The PDK used here is ASAP7 with modified .lib files: the timing, capacitance and power values were changed, while the .lef, .gds and wire RC files are unchanged. All results below are for the modified .lib, and differ from what the original PDK gives.

==> src/rtl/branch_resolve_stage.sv <==
// rtl/branch_resolve_stage.sv - EX-stage branch resolution, redirect/flush FSM and bimodal BHT (optional BRANCH_PERF_CNT_EN perf counters)
module branch_resolve_stage #(
   parameter int XLEN         = 32,
   parameter int BHT_ENTRIES  = 64,
   parameter int FLUSH_CYCLES = 2
) (
   input  logic            clk,
   input  logic            rst_n,
   input  logic            ex_valid,
   input  logic            ex_is_branch,
   input  logic            ex_is_jump,
   input  logic            ex_token,
   input  logic [XLEN-1:0] ex_pc,
   input  logic [XLEN-1:0] ex_target,
   input  logic            ex_pred_taken,
   input  logic [XLEN-1:0] ex_pred_target,
   input  logic            stall,
   input  logic [XLEN-1:0] if_pc,
   output logic            if_pred_taken,
   output logic            redirect_valid,
   output logic [XLEN-1:0] redirect_pc,
   output logic            flush
`ifdef BRANCH_PERF_CNT_EN
   ,
   output logic [XLEN-1:0] perf_branches,
   output logic [XLEN-1:0] perf_mispredicts
`endif
);

   localparam int IDXW     = $clog2(BHT_ENTRIES);
   localparam int CNTW     = (FLUSH_CYCLES > 2) ? $clog2(FLUSH_CYCLES - 1) : 1;
   localparam int LOAD_INT = (FLUSH_CYCLES >= 2) ? FLUSH_CYCLES - 2 : 0;
   localparam logic [CNTW-1:0] FLUSH_LOAD = LOAD_INT[CNTW-1:0];

   typedef enum logic [1:0] {IDLE, REDIRECT, FLUSH} state_t;

   state_t          state;
   logic [CNTW-1:0] flush_cnt;
   logic [1:0]      bht [BHT_ENTRIES];

   logic            accept;
   logic            actual_taken;
   logic [XLEN-1:0] actual_next;
   logic            mispredict;
   logic [IDXW-1:0] upd_idx;
   logic [IDXW-1:0] rd_idx;
   logic            unused_if_pc;

   // Wrong-path instructions (anything seen outside IDLE) never reach resolution.
   assign accept       = ex_valid & ~stall & (state == IDLE) & (ex_is_branch | ex_is_jump);
   assign actual_taken = ex_is_jump | (ex_is_branch & ex_token);
   assign actual_next  = actual_taken ? ex_target : ex_pc + XLEN'(4);
   assign mispredict   = (actual_taken != ex_pred_taken) |
                         (actual_taken & (ex_pred_target != ex_target));

   assign upd_idx       = ex_pc[IDXW+1:2];
   assign rd_idx        = if_pc[IDXW+1:2];
   assign if_pred_taken = bht[rd_idx][1];
   assign unused_if_pc  = ^{if_pc[XLEN-1:IDXW+2], if_pc[1:0]};

   // Redirect/flush sequencer: one REDIRECT cycle followed by the remaining flush cycles.
   always_ff @(posedge clk or negedge rst_n) begin
      if (!rst_n) begin
         state          <= IDLE;
         flush_cnt      <= '0;
         redirect_valid <= 1'b0;
         redirect_pc    <= '0;
         flush          <= 1'b0;
      end else begin
         case (state)
            IDLE: begin
               if (accept && mispredict) begin
                  state          <= REDIRECT;
                  redirect_pc    <= actual_next;
                  redirect_valid <= 1'b1;
                  flush          <= 1'b1;
               end
            end
            REDIRECT: begin
               redirect_valid <= 1'b0;
               if (FLUSH_CYCLES == 1) begin
                  state <= IDLE;
                  flush <= 1'b0;
               end else begin
                  state     <= FLUSH;
                  flush_cnt <= FLUSH_LOAD;
                  flush     <= 1'b1;
               end
            end
            FLUSH: begin
               if (flush_cnt == '0) begin
                  state <= IDLE;
                  flush <= 1'b0;
               end else begin
                  flush_cnt <= flush_cnt - 1'b1;
               end
            end
            default: begin
               state          <= IDLE;
               redirect_valid <= 1'b0;
               flush          <= 1'b0;
            end
         endcase
      end
   end

   // Bimodal training: only accepted conditional branches move their 2-bit counter.
   always_ff @(posedge clk or negedge rst_n) begin
      if (!rst_n) begin
         for (int i = 0; i < BHT_ENTRIES; i++) bht[i] <= 2'b01;
      end else if (accept && ex_is_branch && !ex_is_jump) begin
         if (ex_token) begin
            if (bht[upd_idx] != 2'b11) bht[upd_idx] <= bht[upd_idx] + 2'b01;
         end else begin
            if (bht[upd_idx] != 2'b00) bht[upd_idx] <= bht[upd_idx] - 2'b01;
         end
      end
   end

`ifdef BRANCH_PERF_CNT_EN
   // Resolved-branch and mispredict event counters, free-running with wrap.
   always_ff @(posedge clk or negedge rst_n) begin
      if (!rst_n) begin
         perf_branches    <= '0;
         perf_mispredicts <= '0;
      end else if (accept) begin
         perf_branches <= perf_branches + 1'b1;
         if (mispredict) perf_mispredicts <= perf_mispredicts + 1'b1;
      end
   end
`endif

endmodule

==> config.mk <==
export PLATFORM = asap7
export DESIGN_NAME = branch_resolve_stage
export DESIGN_NICKNAME = d
export VERILOG_FILES = /design/src/rtl/branch_resolve_stage.sv
export SDC_FILE = /design/constraint.sdc
export NUM_CORES = 1
export LEC_CHECK = 0
export ABC_AREA = 1
export BUFFER_PORTS_ARGS = -buffer_cell BUFx2_ASAP7_75t_R
export CORE_ASPECT_RATIO = 0.5
export CORE_MARGIN = 0.75
export CORE_UTILIZATION = 30
export CORNER = TC
export CTS_CLUSTER_SIZE = 16
export DETAILED_ROUTE_END_ITERATION = 8
export HOLD_SLACK_MARGIN = 10.0
export PLACE_DENSITY = 0.44
export SLEW_MARGIN = 10
export SYNTH_ARGS = -nofsm -noshare
export SYNTH_HDL_FRONTEND = slang
export SYNTH_SLANG_ARGS = --single-unit
export TC_NLDM_LIB_FILES = /design/modified/asap7sc7p5t_AO_RVT_TT_nldm_211120.lib /design/modified/asap7sc7p5t_INVBUF_RVT_TT_nldm_220122.lib /design/modified/asap7sc7p5t_OA_RVT_TT_nldm_211120.lib /design/modified/asap7sc7p5t_SIMPLE_RVT_TT_nldm_211120.lib /design/modified/asap7sc7p5t_SEQ_RVT_TT_nldm_220123.lib
export TNS_END_PERCENT = 10
==> constraint.sdc <==
# times in ps, capacitances in fF
create_clock -name clk -period 1500 [get_ports clk]
set_clock_uncertainty 10 [all_clocks]
set_input_delay 450 -clock clk [delete_from_list [all_inputs] [get_ports clk]]
set_output_delay 450 -clock clk [all_outputs]
set_load 1 [all_outputs]
==> asap7_excerpts/config.mk <==
# From asap7/config.mk (excerpt)
# The design's config.mk overrides what is set with ?=.
export DONT_USE_CELLS          = *x1p*_ASAP7* *xp*_ASAP7*
export DONT_USE_CELLS          += SDF* ICG*
export IO_PLACER_H             ?= M4
export IO_PLACER_V             ?= M5
export MIN_ROUTING_LAYER       ?= M2
export MIN_CLK_ROUTING_LAYER   ?= M4
export MAX_ROUTING_LAYER       ?= M7
==> asap7_excerpts/tech.lef <==
# From asap7/lef/asap7_tech_1x_201209.lef (excerpt)
LAYER M1
  TYPE ROUTING ;
  DIRECTION VERTICAL ;
  PITCH 0.036 ;
  WIDTH 0.018 ;
END M1
LAYER M2
  TYPE ROUTING ;
  DIRECTION HORIZONTAL ;
  WIDTH 0.018 ;
  PITCH 0.045 0.036 ;
END M2
LAYER M3
  TYPE ROUTING ;
  DIRECTION VERTICAL ;
  PITCH 0.036 ;
  WIDTH 0.018 ;
END M3
LAYER M4
  TYPE ROUTING ;
  DIRECTION HORIZONTAL ;
  PITCH 0.048 ;
  WIDTH 0.024 ;
END M4
LAYER M5
  TYPE ROUTING ;
  DIRECTION VERTICAL ;
  PITCH 0.048 ;
  WIDTH 0.024 ;
END M5
LAYER M6
  TYPE ROUTING ;
  DIRECTION HORIZONTAL ;
  PITCH 0.064 ;
  WIDTH 0.032 ;
END M6
LAYER M7
  TYPE ROUTING ;
  DIRECTION VERTICAL ;
  PITCH 0.064 ;
  WIDTH 0.032 ;
  TYPE ROUTING ;
  DIRECTION VERTICAL ;
END M7
# From asap7/lef/asap7sc7p5t_28_R_1x_220121a.lef (excerpt)
SITE asap7sc7p5t
  CLASS CORE ;
  SIZE 0.054 BY 0.270 ;
END asap7sc7p5t
==> asap7_excerpts/setRC.tcl <==
# From asap7/setRC.tcl (excerpt)
# Resistance in kohm and capacitance in fF, per um of wire. Final timing uses extracted values instead.
set_layer_rc -layer M2 -resistance 4.62311E-02 -capacitance 1.84542E-01
set_layer_rc -layer M3 -resistance 3.63251E-02 -capacitance 1.53955E-01
set_layer_rc -layer M4 -resistance 2.03083E-02 -capacitance 1.89434E-01
set_layer_rc -layer M5 -resistance 1.93005E-02 -capacitance 1.71593E-01
set_layer_rc -layer M6 -resistance 1.18619E-02 -capacitance 1.76146E-01
set_layer_rc -layer M7 -resistance 1.25311E-02 -capacitance 1.47030E-01
set_wire_rc -signal -resistance 3.23151E-02 -capacitance 1.73323E-01
set_wire_rc -clock -resistance 5.13971E-02 -capacitance 1.44549E-01
==> asap7_excerpts/modified/cells.lib <==
/* modified .lib (not the original values) */
/* An excerpt, not the whole library; the values are the modified ones that the flow read. Cells:
   for some kinds of gate, the type with the most total area after synthesis of the first run. Some
   cells of the worst setup path after layout of the first run are included. Some of that path's
   arcs have their delay table, with only the index points near the path's slews and loads. Of an
   arc's conditions, only those that set its delay on the path are kept. The other tables are
   samples, cut to their first index points. All files have the units and conditions of the first.
   Everything else is left out. */
/* /design/modified/asap7sc7p5t_AO_RVT_TT_nldm_211120.lib (modified) */
library (asap7sc7p5t_AO_RVT_TT_nldm_211120) {
  delay_model : table_lookup;
  capacitive_load_unit (1,ff);
  leakage_power_unit : "1pW";
  time_unit : "1ps";
  voltage_unit : "1V";
  nom_voltage : 0.7;
  lu_table_template (delay_template_7x7_x1) {
    variable_1 : input_net_transition;
    variable_2 : total_output_net_capacitance;
  }
  power_lut_template (power_template_7x7_x1) {
    variable_1 : input_transition_time;
    variable_2 : total_output_net_capacitance;
  }
  cell (AOI21x1_ASAP7_75t_R) {
    area : 0.11664;
    leakage_power () {
      value : 146.003;
    }
    pin (Y) {
      direction : output;
      function : "(!A1 * !B) + (!A2 * !B)";
      max_capacitance : 23.04;
      internal_power () {
        related_pin : "B";
        when : "(!A1 * !A2)";
        rise_power (power_template_7x7_x1) {
          index_1 ("5, 10");
          index_2 ("0.36, 0.72");
          values ( \
            "0.17756, 0.180323", \
            "0.173538, 0.176975" \
          );
        }
      }
    }
    pin (A1) {
      direction : input;
      capacitance : 1.07914;
      rise_capacitance : 1.06587;
      fall_capacitance : 1.07914;
    }
    pin (A2) {
      direction : input;
      capacitance : 0.93439;
      rise_capacitance : 0.93439;
      fall_capacitance : 0.933591;
    }
    pin (B) {
      direction : input;
      capacitance : 1.10034;
      rise_capacitance : 1.10034;
      fall_capacitance : 1.09843;
    }
  }
  cell (AOI22x1_ASAP7_75t_R) {
    area : 0.1458;
    pin (Y) {
      direction : output;
      function : "(!A1 * !B1) + (!A1 * !B2) + (!A2 * !B1) + (!A2 * !B2)";
      max_capacitance : 46.08;
      timing () {
        related_pin : "B1";
        timing_sense : negative_unate;
        timing_type : combinational;
        when : "(!A1 * A2 * B2)";
        cell_rise (delay_template_7x7_x1) {
          index_1 ("5, 10, 20");
          index_2 ("1.44, 2.88, 5.76");
          values ( \
            "14.7523, 20.1352, 30.8487", \
            "16.1347, 21.5332, 32.2716", \
            "18.7425, 24.1382, 34.9119" \
          );
        }
      }
    }
    pin (A1) {
      direction : input;
      capacitance : 1.03911;
      rise_capacitance : 1.03911;
      fall_capacitance : 1.02208;
    }
    pin (A2) {
      direction : input;
      capacitance : 1.16931;
      rise_capacitance : 1.16925;
      fall_capacitance : 1.16931;
    }
    pin (B1) {
      direction : input;
      capacitance : 0.948131;
      rise_capacitance : 0.948131;
      fall_capacitance : 0.947217;
    }
    pin (B2) {
      direction : input;
      capacitance : 1.08771;
      rise_capacitance : 1.07412;
      fall_capacitance : 1.08771;
    }
  }
}
/* /design/modified/asap7sc7p5t_INVBUF_RVT_TT_nldm_220122.lib (modified) */
library (asap7sc7p5t_INVBUF_RVT_TT_nldm_211120) {
  lu_table_template (delay_template_7x7_x1) {
    variable_1 : input_net_transition;
    variable_2 : total_output_net_capacitance;
  }
  cell (BUFx12f_ASAP7_75t_R) {
    area : 0.26244;
    leakage_power () {
      value : 736.69;
    }
    pin (Y) {
      direction : output;
      function : "A";
      max_capacitance : 368.64;
    }
    pin (A) {
      direction : input;
      capacitance : 2.31945;
      rise_capacitance : 2.31945;
      fall_capacitance : 2.318;
    }
  }
  cell (BUFx2_ASAP7_75t_R) {
    area : 0.0729;
    pin (Y) {
      direction : output;
      function : "A";
      max_capacitance : 92.16;
      timing () {
        related_pin : "A";
        timing_sense : positive_unate;
        timing_type : combinational;
        cell_fall (delay_template_7x7_x1) {
          index_1 ("5, 10, 20");
          index_2 ("1.44, 2.88");
          values ( \
            "22.1628, 25.8212", \
            "24.1852, 27.8696", \
            "28.6012, 32.1829" \
          );
        }
      }
    }
    pin (A) {
      direction : input;
      capacitance : 0.528936;
      rise_capacitance : 0.528936;
      fall_capacitance : 0.528888;
    }
  }
  cell (INVx1_ASAP7_75t_R) {
    area : 0.04374;
    leakage_power () {
      value : 32.23;
    }
    pin (Y) {
      direction : output;
      function : "!A";
      max_capacitance : 46.08;
      timing () {
        related_pin : "A";
        timing_sense : negative_unate;
        timing_type : combinational;
        cell_fall (delay_template_7x7_x1) {
          index_1 ("10, 20, 40, 80, 160");
          index_2 ("0.72, 1.44, 2.88, 5.76, 11.52, 23.04");
          values ( \
            "7.55876, 9.95641, 14.5401, 23.6662, 41.9058, 78.4601", \
            "9.90398, 13.1068, 18.0337, 27.1431, 45.471, 81.8639", \
            "13.0036, 17.4661, 24.0915, 34.348, 52.5819, 88.915", \
            "17.0104, 23.2435, 32.5327, 46.1996, 66.6755, 103.055", \
            "22.0681, 30.6141, 43.4782, 62.4537, 90.2866, 131.801" \
          );
        }
      }
    }
    pin (A) {
      direction : input;
      capacitance : 0.60133;
      rise_capacitance : 0.60133;
      fall_capacitance : 0.601058;
    }
  }
}
/* /design/modified/asap7sc7p5t_OA_RVT_TT_nldm_211120.lib (modified) */
library (asap7sc7p5t_OA_RVT_TT_nldm_211120) {
  lu_table_template (delay_template_7x7_x1) {
    variable_1 : input_net_transition;
    variable_2 : total_output_net_capacitance;
  }
  cell (OA21x2_ASAP7_75t_R) {
    area : 0.10206;
    leakage_power () {
      value : 129.81;
    }
    pin (Y) {
      direction : output;
      function : "(A1 * B) + (A2 * B)";
      max_capacitance : 92.16;
      timing () {
        related_pin : "B";
        timing_sense : positive_unate;
        timing_type : combinational;
        when : "(A1 * !A2)";
        cell_fall (delay_template_7x7_x1) {
          index_1 ("80, 160");
          index_2 ("1.44, 2.88");
          values ( \
            "47.4577, 51.7593", \
            "62.1603, 66.9742" \
          );
        }
      }
    }
    pin (A1) {
      direction : input;
      capacitance : 0.599059;
      rise_capacitance : 0.590917;
      fall_capacitance : 0.599059;
    }
    pin (A2) {
      direction : input;
      capacitance : 0.631682;
      rise_capacitance : 0.630638;
      fall_capacitance : 0.631682;
    }
    pin (B) {
      direction : input;
      capacitance : 0.618466;
      rise_capacitance : 0.618466;
      fall_capacitance : 0.61032;
    }
  }
}
/* /design/modified/asap7sc7p5t_SIMPLE_RVT_TT_nldm_211120.lib (modified) */
library (asap7sc7p5t_SIMPLE_RVT_TT_nldm_211120) {
  lu_table_template (delay_template_7x7_x1) {
    variable_1 : input_net_transition;
    variable_2 : total_output_net_capacitance;
  }
  power_lut_template (power_template_7x7_x1) {
    variable_1 : input_transition_time;
    variable_2 : total_output_net_capacitance;
  }
  cell (AND2x2_ASAP7_75t_R) {
    area : 0.08748;
    leakage_power () {
      value : 152.782;
    }
    pin (Y) {
      direction : output;
      function : "(A * B)";
      max_capacitance : 92.16;
    }
    pin (A) {
      direction : input;
      capacitance : 0.599324;
      rise_capacitance : 0.599324;
      fall_capacitance : 0.582928;
    }
    pin (B) {
      direction : input;
      capacitance : 0.652639;
      rise_capacitance : 0.652271;
      fall_capacitance : 0.652639;
    }
  }
  cell (AND3x1_ASAP7_75t_R) {
    area : 0.08748;
    pin (Y) {
      direction : output;
      function : "(A * B * C)";
      max_capacitance : 46.08;
      timing () {
        related_pin : "A";
        timing_sense : positive_unate;
        timing_type : combinational;
        cell_fall (delay_template_7x7_x1) {
          index_1 ("5, 10, 20");
          index_2 ("0.72, 1.44, 2.88");
          values ( \
            "16.021, 19.0977, 24.7344", \
            "18.1367, 21.2141, 26.8669", \
            "21.9834, 25.0874, 30.7631" \
          );
        }
      }
    }
    pin (A) {
      direction : input;
      capacitance : 0.731296;
      rise_capacitance : 0.730486;
      fall_capacitance : 0.731296;
    }
    pin (B) {
      direction : input;
      capacitance : 0.685739;
      rise_capacitance : 0.685739;
      fall_capacitance : 0.670965;
    }
    pin (C) {
      direction : input;
      capacitance : 0.68484;
      rise_capacitance : 0.68484;
      fall_capacitance : 0.668703;
    }
  }
  cell (FAx1_ASAP7_75t_R) {
    area : 0.20412;
    leakage_power () {
      value : 178.239;
    }
    pin (CON) {
      direction : output;
      function : "(!A * !B) + (!A * !CI) + (!B * !CI)";
      max_capacitance : 46.08;
      timing () {
        related_pin : "A";
        timing_sense : negative_unate;
        timing_type : combinational;
        cell_rise (delay_template_7x7_x1) {
          index_1 ("5, 10, 20");
          index_2 ("0.72, 1.44");
          values ( \
            "20.9836, 27.1391", \
            "22.7315, 28.9457", \
            "25.8591, 32.0655" \
          );
        }
      }
    }
    pin (SN) {
      direction : output;
      function : "(A * B * !CI) + (A * !B * CI) + (!A * B * CI) + (!A * !B * !CI)";
      max_capacitance : 46.08;
    }
    pin (A) {
      direction : input;
      capacitance : 1.80869;
      rise_capacitance : 1.80506;
      fall_capacitance : 1.80869;
    }
    pin (B) {
      direction : input;
      capacitance : 1.97674;
      rise_capacitance : 1.9759;
      fall_capacitance : 1.97674;
    }
    pin (CI) {
      direction : input;
      capacitance : 1.47952;
      rise_capacitance : 1.47738;
      fall_capacitance : 1.47952;
    }
  }
  cell (NAND2x1_ASAP7_75t_R) {
    area : 0.08748;
    leakage_power () {
      value : 88.4984;
    }
    pin (Y) {
      direction : output;
      function : "(!A) + (!B)";
      max_capacitance : 46.08;
      timing () {
        related_pin : "A";
        timing_sense : negative_unate;
        timing_type : combinational;
        cell_rise (delay_template_7x7_x1) {
          index_1 ("5, 10, 20");
          index_2 ("0.72, 1.44, 2.88");
          values ( \
            "15.877, 20.4122, 29.2579", \
            "18.5015, 23.1856, 32.0018", \
            "24.0986, 28.6944, 37.6198" \
          );
        }
      }
      internal_power () {
        related_pin : "B";
        rise_power (power_template_7x7_x1) {
          index_1 ("5, 10, 20");
          index_2 ("0.72, 1.44");
          values ( \
            "0.106642, 0.110884", \
            "0.102447, 0.105771", \
            "0.0982965, 0.100825" \
          );
        }
      }
    }
    pin (A) {
      direction : input;
      capacitance : 0.950576;
      rise_capacitance : 0.950576;
      fall_capacitance : 0.915812;
    }
    pin (B) {
      direction : input;
      capacitance : 0.950718;
      rise_capacitance : 0.949289;
      fall_capacitance : 0.950718;
    }
  }
  cell (NOR2x1_ASAP7_75t_R) {
    area : 0.08748;
    leakage_power () {
      value : 77.139;
    }
    pin (Y) {
      direction : output;
      function : "(!A * !B)";
      max_capacitance : 46.08;
      timing () {
        related_pin : "A";
        timing_sense : negative_unate;
        timing_type : combinational;
        cell_rise (delay_template_7x7_x1) {
          index_1 ("5, 10, 20");
          index_2 ("0.72, 1.44");
          values ( \
            "10.5406, 13.727", \
            "12.2483, 15.4599", \
            "14.9596, 18.5332" \
          );
        }
      }
    }
    pin (A) {
      direction : input;
      capacitance : 1.27173;
      rise_capacitance : 1.22395;
      fall_capacitance : 1.27173;
    }
    pin (B) {
      direction : input;
      capacitance : 1.29182;
      rise_capacitance : 1.29182;
      fall_capacitance : 1.28868;
    }
  }
  cell (OR3x1_ASAP7_75t_R) {
    area : 0.08748;
    leakage_power () {
      value : 89.8957;
    }
    pin (Y) {
      direction : output;
      function : "(A) + (B) + (C)";
      max_capacitance : 46.08;
      timing () {
        related_pin : "A";
        timing_sense : positive_unate;
        timing_type : combinational;
        cell_fall (delay_template_7x7_x1) {
          index_1 ("10, 20, 40");
          index_2 ("0.72, 1.44");
          values ( \
            "29.9999, 34.0271", \
            "33.2146, 37.232", \
            "39.3435, 43.4517" \
          );
        }
      }
    }
    pin (A) {
      direction : input;
      capacitance : 0.544188;
      rise_capacitance : 0.544188;
      fall_capacitance : 0.542259;
    }
    pin (B) {
      direction : input;
      capacitance : 0.508817;
      rise_capacitance : 0.498404;
      fall_capacitance : 0.508817;
    }
    pin (C) {
      direction : input;
      capacitance : 0.50908;
      rise_capacitance : 0.497695;
      fall_capacitance : 0.50908;
    }
  }
  cell (TIEHIx1_ASAP7_75t_R) {
    area : 0.04374;
    leakage_power () {
      value : 1.06097;
    }
    pin (H) {
      direction : output;
      function : "1";
    }
  }
  cell (XOR2x2_ASAP7_75t_R) {
    area : 0.16038;
    leakage_power () {
      value : 208.187;
    }
    pin (Y) {
      direction : output;
      function : "(A * !B) + (!A * B)";
      max_capacitance : 92.16;
      timing () {
        related_pin : "A";
        timing_sense : positive_unate;
        timing_type : combinational;
        when : "!B";
        cell_rise (delay_template_7x7_x1) {
          index_1 ("5, 10, 20");
          index_2 ("1.44, 2.88");
          values ( \
            "28.6687, 33.5308", \
            "30.17, 35.0287", \
            "32.9537, 37.7898" \
          );
        }
      }
    }
    pin (A) {
      direction : input;
      capacitance : 1.01292;
      rise_capacitance : 0.923062;
      fall_capacitance : 1.01292;
    }
    pin (B) {
      direction : input;
      capacitance : 1.06923;
      rise_capacitance : 1.06923;
      fall_capacitance : 1.06077;
    }
  }
}
/* /design/modified/asap7sc7p5t_SEQ_RVT_TT_nldm_220123.lib (modified) */
library (asap7sc7p5t_SEQ_RVT_TT_nldm_220123) {
  lu_table_template (delay_template_7x7) {
    variable_1 : input_net_transition;
    variable_2 : total_output_net_capacitance;
  }
  power_lut_template (passive_power_template_7x1) {
    variable_1 : input_transition_time;
  }
  cell (DFFASRHQNx1_ASAP7_75t_R) {
    area : 0.37908;
    leakage_power () {
      value : 265.471;
    }
    pin (QN) {
      direction : output;
      function : "IQN";
      max_capacitance : 46.08;
      timing () {
        related_pin : "CLK";
        timing_sense : non_unate;
        timing_type : rising_edge;
        cell_rise (delay_template_7x7) {
          index_1 ("5, 10, 20");
          index_2 ("0.72, 1.44, 2.88");
          values ( \
            "78.4676, 86.4031, 99.4524", \
            "81.1064, 89.0393, 102.098", \
            "86.2401, 94.1995, 107.244" \
          );
        }
      }
    }
    pin (CLK) {
      direction : input;
      capacitance : 0.555479;
      rise_capacitance : 0.555479;
      fall_capacitance : 0.553315;
      internal_power () {
        when : "(!D * !RESETN * !SETN * !QN)";
        rise_power (passive_power_template_7x1) {
          index_1 ("5, 10");
          values ( \
            "0.165549, 0.163747" \
          );
        }
      }
    }
    pin (D) {
      direction : input;
      capacitance : 0.674015;
      rise_capacitance : 0.674015;
      fall_capacitance : 0.670506;
    }
    pin (RESETN) {
      direction : input;
      capacitance : 0.887748;
      rise_capacitance : 0.887748;
      fall_capacitance : 0.884789;
    }
    pin (SETN) {
      direction : input;
      capacitance : 1.29534;
      rise_capacitance : 1.29269;
      fall_capacitance : 1.29534;
    }
    ff (IQN,IQNN) {
      clear : "!SETN";
      clocked_on : "CLK";
      next_state : "!D";
      preset : "!RESETN";
    }
  }
}
The following results are with the modified .lib, not the original.
Use of the excerpt's cells after synthesis of the first run
- cells by type (cell ; count ; area of all instances (sq um)):
    DFFASRHQNx1 ; 164 ; 62.169
    AOI21x1 ; 347 ; 40.474
    NAND2x1 ; 140 ; 12.247
    INVx1 ; 267 ; 11.679
    AND2x2 ; 114 ; 9.973
    AND3x1 ; 107 ; 9.360
    AOI22x1 ; 41 ; 5.978
    OA21x2 ; 54 ; 5.511
    NOR2x1 ; 61 ; 5.336
    BUFx12f ; 20 ; 5.249
    BUFx2 ; 40 ; 2.916
    XOR2x2 ; 11 ; 1.764
    OR3x1 ; 9 ; 0.787
    FAx1 ; 1 ; 0.204
    TIEHIx1 ; 1 ; 0.044
    other types (28) ; 194 ; 23.751
    all cells ; 1571 ; 197.442

Slew, load and delay along the final worst setup path of the first run
Loads are pin plus wire capacitance. Wire resistance can move a delay away from a plain table lookup.
- path kind: input port to output port
- input arrival: 450.0 ps
- arc by arc (cell ; timing arc ; edges ; input wire delay (ps) ; input transition (ps) ; output load (fF) ; cell delay (ps) ; arrival at the output (ps)):
    BUFx2 ; A -> Y ; rise -> rise ; 0.0 ; 0.1 ; 19.46 ; 58.9 ; 508.9
    INVx1 ; A -> Y ; rise -> fall ; 3.7 ; 115.9 ; 18.17 ; 97.6 ; 610.2
    OA21x2 ; B -> Y ; fall -> fall ; 2.1 ; 145.3 ; 1.05 ; 58.2 ; 670.5
    AOI22x1 ; B1 -> Y ; fall -> rise ; 0.1 ; 16.1 ; 2.13 ; 20.2 ; 690.8
    AND2x2 ; B -> Y ; rise -> rise ; 0.5 ; 33.7 ; 0.95 ; 30.5 ; 721.8
    AOI211x1 ; B -> Y ; rise -> fall ; 0.1 ; 12.3 ; 0.85 ; 10.7 ; 732.6
    OR3x1 ; A -> Y ; fall -> fall ; 0.1 ; 28.2 ; 1.17 ; 38.2 ; 770.9
    AND3x1 ; A -> Y ; fall -> fall ; 0.1 ; 17.1 ; 1.14 ; 22.7 ; 793.7
    AOI21x1 ; B -> Y ; fall -> rise ; 0.1 ; 13.0 ; 1.58 ; 15.5 ; 809.3
    INVx1 ; A -> Y ; rise -> fall ; 0.3 ; 20.5 ; 0.68 ; 9.8 ; 819.4
    BUFx2 ; A -> Y ; fall -> fall ; 0.1 ; 9.9 ; 1.11 ; 23.3 ; 842.7
- data arrival time: 842.8 ps
- data required time: 1040.0 ps
- path slack: 197.2 ps

The following results are with the modified .lib, not the original.
==> results of run 1 <==
==> logic make-up (layout without fill, tap and decap cells) <==
family	after synthesis	after routing	synth area share [%]
XOR/XNOR	17	17	1.38
AO/OA/AOI/OAI	553	553	33.6
other	1	164	0.0222
AND/OR/NAND/NOR	462	462	21.1
buffers and inverters	373	471	12.4
adder cells (fa/ha/maj)	1	1	0.103
flip-flops	164	164	31.5
==> per-layer routing <==
| layer | routed length (um) | vias up |
|---|---|---|
| M1 | - | 5476 |
| M4 | 331 | 114 |
| M5 | 133 | 0 |
| M3 | 2670 | 616 |
| M2 | 2490 | 8583 |
| M7 | 0 | - |
| M6 | 0 | 0 |
==> synth_stat cells, types with 2 or more instances <==
cell,count,share of area (%)
AND2x2,114,5.1
AND3x1,107,4.7
AND4x1,8,0.41
AO21x1,32,1.4
AO31x2,3,0.35
AOI211x1,27,2.4
AOI21x1,347,20
AOI22x1,41,3.0
BUFx12f,20,2.7
BUFx2,40,1.5
BUFx3,25,1.1
BUFx4f,5,0.30
BUFx6f,9,0.66
DFFASRHQNx1,164,31
INVx1,267,5.9
INVx2,4,0.12
NAND2x1,140,6.2
NAND3x1,3,0.24
NOR2x1,61,2.7
NOR2x2,2,0.15
NOR3x1,4,0.32
OA21x2,54,2.8
OA22x2,4,0.30
OAI21x1,38,2.2
OAI22x1,4,0.30
OR2x2,3,0.13
OR3x1,9,0.40
OR4x1,4,0.21
OR5x1,3,0.18
XNOR2x2,6,0.49
XOR2x2,11,0.89
==> worst max-delay path by stage <==
stage / start / end / slack (ps) / depth (start not counted)
after floorplan: if_pc[2] / if_pred_taken / 346 / 10
after global placement: if_pc[3] / if_pred_taken / 196 / 11
after detailed placement: if_pc[3] / if_pred_taken / 195 / 11
after CTS: if_pc[3] / if_pred_taken / 194 / 11
after global routing: if_pc[3] / if_pred_taken / 184 / 11
final: if_pc[3] / if_pred_taken / 197 / 11
==> area by class of cell <==
type / instances / area (um^2)
Fill cell: 3370 / 429
Multi-Input combinational cell: 1033 / 111
Sequential cell: 164 / 62.2
Timing Repair Buffer: 165 / 13.0
Inverter: 274 / 12.2
Tie cell: 164 / 7.17
Clock buffer: 19 / 5.51
Tap cell: 166 / 4.84
Clock inverter: 13 / 0.991
==> power by group through the flow <==
stage / Sequential [uW] / Clock (uW) / Combinational (uW)
after global routing: 70.0 / 149 / 107
final: 69.3 / 142 / 100
after floorplan: 70.0 / 0 / 75.5
after CTS: 69.4 / 144 / 102
after global placement: 70.7 / 0 / 101
after detailed placement: 70.8 / 0 / 101
==> flip-flops by register name, indices dropped and copies added, names as in the netlist <==
signal,cells
redirect_pc,32
state,2
flush,1
bht,128
redirect_valid,1
==> stage by stage <==
stage               hold WS [ps]  setup WS [ps]
finish                      78.0            197
global route                81.8            184
CTS                         78.0            194
global placement            79.2            196
detailed placement          78.8            195
floorplan                   76.2            346
==> critical path: stages <==
cell and delay (ps):
BUFx2 59, INVx1 98, OA21x2 58, AOI22x1 20
AND2x2 31, AOI211x1 11, OR3x1 38, AND3x1 23
AOI21x1 16, INVx1 10, BUFx2 23
==> results_dict.tcl, run 1 <==
set metrics [dict create \
    status "completed" \
    peakVddDrop_v 0.000957 \
    cts_root_buf "BUFx8" \
    initial_core_util_pct 30.6 \
    rows 66 \
    final_util_pct 33.6 \
    min_period_ps 1303 \
    drive_above_1_share_pct 22.3 \
    syn_area_um2 197 \
    endpoint_kind "output port" \
    gp_congestion 0.564 \
    area_delta_synth_final_pct 9.75 \
    slew_headroom_pct 26.0 \
    holdPathStages 3 \
    reg2reg_to "bht[69]$_DFFE_PN0P_" \
    stdcell_count 1998 \
    use_m2_pct 22.7 \
    worstSetupPathType "input pin to output port" \
    busiest_layer "M2" \
    grtUsageTotal_pct 9.21 \
    antenna_left 0 \
    path_clk_slew_ps 20 \
    p_sw_uw 143 \
    min_from "bht[52]$_DFFE_PN1P_" \
    postCtsHoldBufs 0 \
    report.final.slew_viol_count 0 \
    num_vias 14800 \
    synth-main-ff-cell "DFFASRHQNx1" \
    cap_violations 0 \
    pin_count 171 \
    fin_area_um2 217 \
    synthCells 1571 \
    layout_commonest_cell "AOI21x1" \
    worstMarginPinSlew_ps 237 \
    synth_seq_cells 164 \
    fp.coreArea_um2 646 \
    min_to "bht[52]$_DFFE_PN1P_" \
    n_antenna_cell 0 \
    powerDensity_mw_per_mm2 1440 \
    avgRoutedWirePerCell_um 2.82 \
    pwr-share-comb_pct 32.3 \
    cts_buffers 17 \
    hpwl_mm 3.76 \
    critical_path_required_ps 1040 \
    via_per_inst 7.40 \
    critPathMaxFanout 17 \
    fmax_mhz 768 \
    drt_iter0_drc 199 \
    dpl-instance-area_um2 210 \
    use_m4_pct 2.04 \
    rsz0062_at_grt "false" \
    gr-usage-m3_pct 18.1 \
    synth_area_per_cell_um2 0.126 \
    p_total_uw 312 \
    numClockSinks 164 \
    synth_warnings 1 \
    crit-reg2reg-launch "bht[11]$_DFFE_PN0P_" \
    worst_ep_arrival_time_ps 843 \
    rrSetupSlack_ps 864 \
    grt_pass1_wl_mm 8.26 \
    swShare_pct 45.9 \
    finalHoldViolations 0 \
    postCtsSetupBuffers 0 \
    grt_pass1_vias 13400 \
    ctsResizeCount 0 \
    drc 0 \
    p_leak_uw 0.150 \
    cts_tree "built" \
    fin_tns_setup_ps 0 \
    clk_latency_ps 103 \
    synth_seq_area_share_pct 31.5 \
    hp-class "register to register" \
    fin_crit_sh_pct 86.9 \
    grt_max_degree 65 \
    numPortBuffers 144 \
    final_nets 1956 \
    drtPass1Iterations 4 \
    clkPwrFrac_pct 45.5 \
    cts_buffer_depth 2 \
    dpl.cell_count 1966 \
    async_reset_ff_share_pct 100 \
    die_h_um 19.6 \
    yosysUniqueCellTypes 43 \
    htreeDepth 4 \
    final_cell_mix "AOI21x1, INVx1, DFFASRHQNx1, TIEHIx1, BUFx2" \
    reg2regPathDepth 13 \
    routed_wl_mm 5.63 \
    die_w_um 37.8 \
    overflow 0 \
    die_area_um2 742 \
    pwr-share-seq_pct 22.3 \
    finalSetupViolCount 0 \
    internal_power_uw 169 \
    worst_setup_path_start_kind "input pin" \
]
No activity file was read; power rests on OpenSTA's default activity.
==> run 2: changes to the inputs <==
RECOVER_POWER = 50   (was unset)
The following results are with the modified .lib, not the original.
==> results_dict.tcl, run 2 (same netlist as run 1, synthesis figures left out) <==
set metrics [dict create \
    multi_input_area_um2 111 \
    overflow 0 \
    final_nets 1956 \
    worstMarginPinSlew_ps 452 \
    fin_crit_sh_pct 86.9 \
    violations "slew limit" \
    cts_buffers 17 \
    regArea_um2 62.2 \
    p_leak_uw 0.149 \
    drc 0 \
    hp-class "register to register" \
    fp.coreArea_um2 646 \
    nFillCells 3374 \
    worstSetupPathType "input pin to output port" \
    die_h_um 19.6 \
    reg.largest.list "bht x128, redirect_pc x32, state x2" \
    reg2regPathDepth 13 \
    ctsResizeCount 0 \
    critPathMaxFanout 17 \
    htreeDepth 4 \
    fin_tns_setup_ps 0 \
    drive_above_1_share_pct 22.3 \
    endpoint_kind "output port" \
    slew_headroom_pct -41.2 \
    gp_congestion 0.564 \
    pin_count 171 \
    num_vias 14800 \
    rows 66 \
    avgRoutedWirePerCell_um 2.82 \
    largest_reg_flops 128 \
    cap_violations 0 \
    regMostFlops "bht" \
    grtUsageTotal_pct 9.21 \
    holdWs_ps 78.0 \
    dpl_worst_slack_ps 195 \
    n_antenna_cell 0 \
    cts_tree "built" \
    status "finished with violations" \
    setup_slack_ps 197 \
    dpl-instance-area_um2 210 \
    worst_ep_arrival_time_ps 843 \
    clk_latency_ps 103 \
    fmax_mhz 768 \
    finalHoldViolations 0 \
    final_cell_mix "AOI21x1, INVx1, DFFASRHQNx1, TIEHIx1, BUFx2" \
    hpwl_mm 3.76 \
    cts_root_buf "BUFx8" \
    drtPass1Iterations 4 \
    postCtsHoldBufs 0 \
    critical_path_required_ps 1040 \
    grt_max_degree 65 \
    antenna_left 0 \
    fin_area_um2 216 \
    finalSetupViolCount 0 \
    grt_pass1_vias 13400 \
    worst_setup_path_start_kind "input pin" \
    report.final.slew_viol_count 110 \
    powerDensity_mw_per_mm2 1440 \
    cts_buffer_depth 2 \
    routed_wl_mm 5.63 \
    holdPathStages 3 \
    min_period_ps 1303 \
    via_per_inst 7.40 \
    numClockSinks 164 \
    m2Wirelength_mm 2.49 \
    die_w_um 37.8 \
    numPortBuffers 144 \
    p_total_uw 311 \
    die_area_um2 742 \
    postCtsSetupBuffers 0 \
    m4_length_um 331 \
    wl_m3_mm 2.67 \
    rsz0062_at_grt "false" \
    area_delta_synth_final_pct 9.64 \
    grt_pass1_wl_mm 8.26 \
    peakVddDrop_v 0.000957 \
    initial_core_util_pct 30.6 \
    path_clk_slew_ps 20 \
    drt_iter0_drc 200 \
    layout_commonest_cell "AOI21x1" \
]
## run 2: through the flow
step           util [%]  instances
6_report           33.5       1998
5_1_grt            33.5       1998
4_1_cts            33.6       1998
3_5_place_dp       32.6       1966
3_3_place_gp       32.6       1966
2_1_floorplan         -       1734
## run 2: metal layers
metal | part of all wire, % | vias to the layer above | global-route usage, %
M1 | - | 5476 | -
M2 | 44 | 8581 | 22.7
M3 | 47 | 614 | 18.1
M4 | 5.9 | 114 | 2.04
M5 | 2.4 | 0 | 1.87
M6 | 0 | 0 | 0
M7 | 0 | - | 0
## run 2: report_power, final
part	leakage, uW	total (uW)	internal, uW	switching, uW
clock	0.00847	142	75.1	66.6
combinational	0.118	100	30.4	69.8
sequential	0.0228	69.4	63.0	6.39
total	0.149	311	168	143
## run 2: path summary, 6_finish.rpt
check | startpoint | endpoint | slack, ps
setup / recovery | if_pc[3] | if_pred_taken | 197
hold / removal | bht[52]$_DFFE_PN1P_ | bht[52]$_DFFE_PN1P_ | 78
setup reg to reg | bht[11]$_DFFE_PN0P_ | bht[69]$_DFFE_PN0P_ | 864
hold reg to reg | bht[52]$_DFFE_PN1P_ | bht[52]$_DFFE_PN1P_ | 78
max in group asynchronous | rst_n | bht[36]$_DFFE_PN1P_ | 609
min in group asynchronous | rst_n | bht[125]$_DFFE_PN0P_ | 391
## run 2: area by class of cell
| cell class | instances | area share [%] |
|---|---|---|
| clock inverter | 13 | 0.458 |
| tie | 164 | 3.31 |
| sequential | 164 | 28.7 |
| tap | 166 | 2.24 |
| clock buffer | 19 | 2.55 |
| multi-input combinational | 1033 | 51.2 |
| timing repair buffer | 165 | 5.90 |
| inverter | 274 | 5.66 |
## run 2: worst max-delay path, cell delays in order
cell and delay, ps:
BUFx2 59, INVx1 98, OA21x2 58, AOI22x1 20, AND2x2 31, AOI211x1 11
OR3x1 38, AND3x1 23, AOI21x1 16, INVx1 10, BUFx2 23
==> run 3: changes to the inputs <==
==> constraint.sdc (replaced) <==
# times in ps, capacitances in fF
create_clock -name clk -period 1500 [get_ports clk]
set_clock_uncertainty 10 [all_clocks]
set_input_delay 150 -clock clk [delete_from_list [all_inputs] [get_ports clk]]
set_output_delay 150 -clock clk [all_outputs]
set_load 1 [all_outputs]
The following results are with the modified .lib, not the original.
==> results_dict.tcl, run 3 (same netlist as run 1, synthesis figures left out) <==
set metrics [dict create \
    status "finished with violations" \
    violations "capacitance limit, slew limit" \
    m4_length_um 313 \
    die_h_um 19.6 \
    largest_reg_flops 128 \
    dpl.cell_count 1963 \
    htreeDepth 4 \
    cts_buffers 17 \
    clkPwrFrac_pct 45.9 \
    reg.largest.list "bht x128, redirect_pc x32, state x2" \
    finalSetupViolCount 0 \
    peakVddDrop_v 0.000947 \
    drt_iter0_drc 217 \
    avgRoutedWirePerCell_um 2.80 \
    worstMarginPinSlew_ps 658 \
    postCtsSetupBuffers 0 \
    grt_pass1_vias 13200 \
    hp-class "input pin to register" \
    cts_root_buf "BUFx8" \
    p_sw_uw 145 \
    initial_core_util_pct 30.6 \
    cts_tree "built" \
    slowest_stage "NAND2x1" \
    overflow 0 \
    fp.coreArea_um2 646 \
    rows 66 \
    num_vias 14800 \
    fin_crit_sh_pct 60.0 \
    critPathMaxFanout 38 \
    m2Wirelength_mm 2.47 \
    drc 0 \
    grt_max_degree 89 \
    fin_tns_setup_ps 0 \
    final_nets 1955 \
    cap_violations 1 \
    wl_m3_mm 2.69 \
    layout_commonest_cell "AOI21x1" \
    routed_wl_mm 5.60 \
    worst_ep_arrival_time_ps 951 \
    pin_count 171 \
    drive_above_1_share_pct 22.2 \
    critPathTopFamily "buffers and inverters" \
    slew_headroom_pct -106 \
    area_delta_synth_final_pct 10.0 \
    grt_pass1_wl_mm 8.19 \
    gp_congestion 0.551 \
    report.final.slew_viol_count 82 \
    pwr-share-comb_pct 32.0 \
    worst_setup_path_start_kind "input pin" \
    cts_buffer_depth 2 \
    worstSetupPathType "input pin to register" \
    swShare_pct 46.2 \
    path_clk_slew_ps 18 \
    antenna_left 0 \
    finalHoldViolations 0 \
    pwr-share-seq_pct 22.1 \
    die_area_um2 742 \
    n_antenna_cell 0 \
    crit_top_cell "AOI21x1" \
    rsz0062_at_grt "false" \
    grtUsageTotal_pct 9.18 \
    numClockSinks 164 \
    regMostFlops "bht" \
    cp_num_buf_inv 8 \
    min_period_ps 900 \
    clk_latency_ps 104 \
    hpwl_mm 3.74 \
    postCtsHoldBufs 0 \
    internal_power_uw 168 \
    numPortBuffers 144 \
    drtPass1Iterations 4 \
    final_util_pct 33.6 \
    p_leak_uw 0.151 \
    via_per_inst 7.40 \
    die_w_um 37.8 \
    cp_cell_sequence "BUFx2 -> INVx4 -> NAND2x1 -> AOI21x1 -> AOI21x1 -> AOI21x1 -> INVx1 -> AOI21x1 -> OAI21x1 -> AOI21x1 -> AOI21x1 -> BUFx6f -> INVx2 -> NOR2x2 -> BUFx6f -> BUFx24 -> BUFx24 -> AOI21x1 -> AOI21x1" \
    ctsResizeCount 0 \
    stdcell_count 1997 \
    endpoint_kind "register" \
    final_cell_mix "AOI21x1, INVx1, DFFASRHQNx1, TIEHIx1, BUFx2" \
    nFillCells 3343 \
    fmax_mhz 1110 \
    critical_path_required_ps 1550 \
    powerDensity_mw_per_mm2 1440 \
    critical-path-max-stage-delay_ps 138 \
]
==> run 3: cell count changes in the layout (fill, tap and decap cells not counted), moves of 2 or more <==
cell,delta
BUFx3,+2
BUFx6f,-4
INVx4,+2
INVx2,-3
BUFx24,+2
==> run 3: layer usage <==
layer | up-vias | share of wire [%] | GRT usage (%)
M1 | 5474 | - | -
M2 | 8609 | 44 | 22.6
M3 | 580 | 48 | 18.0
M4 | 108 | 5.6 | 2.32
M5 | 0 | 2.3 | 1.70
M6 | 0 | 0 | 0
M7 | - | 0 | 0
==> run 3: path summary, 6_finish.rpt <==
kind                                     startpoint  cells past startpoint  slack, ps                    endpoint
worst min-delay path                       ex_pc[0]                      3         71  redirect_pc[0]$_DFFE_PN0P_
worst max register to register  bht[75]$_DFFE_PN0P_                     17        803         bht[52]$_DFFE_PN1P_
max in group asynchronous                     rst_n                      2        850         bht[26]$_DFFE_PN1P_
worst max-delay path                       ex_pc[3]                     19        600         bht[52]$_DFFE_PN1P_
worst min register to register  bht[28]$_DFFE_PN1P_                      3         79         bht[28]$_DFFE_PN1P_
min in group asynchronous                     rst_n                      1        149         bht[93]$_DFFE_PN0P_
==> run 3: per-stage QoR <==
step                area [um^2]  hold slack [ps]  setup slack (ps)  total power [uW]
floorplan                   205             76.2               817               145
global placement            209             79.6               527               171
detailed placement          210             80.4               545               171
global route                217             64.9               585               327
finish                      217             70.6               600               313
CTS                         216             42.6               654               316
==> run 3: worst register-to-register path, delay by kind of cell (launching register included) <==
family / cells / stage delay (ps)
buffers and inverters: 6 / 252
and+or+nand+nor: 5 / 145
AOI/OAI and AO/OA: 6 / 175
DFF: 1 / 99
==> run 3: power groups by stage <==
stage / clock network (uW) / registers, uW / logic [uW]
2_1_floorplan: 0 / 70.0 / 75.5
5_1_grt: 150 / 70.0 / 107
3_3_place_gp: 0 / 70.7 / 101
3_5_place_dp: 0 / 70.7 / 101
6_report: 144 / 69.3 / 100
4_1_cts: 146 / 69.4 / 101
==> run 3: final cells by class <==
cell class / count / area, um^2 / area share, %
Clock buffer: 18 / 5.41 / 2.49
Tap cell: 166 / 4.84 / 2.23
Clock inverter: 14 / 1.46 / 0.671
Timing Repair Buffer: 164 / 13.2 / 6.06
Tie cell: 164 / 7.17 / 3.30
Sequential cell: 164 / 62.2 / 28.6
Multi-Input combinational cell: 1033 / 111 / 51.0
Inverter: 274 / 12.2 / 5.64
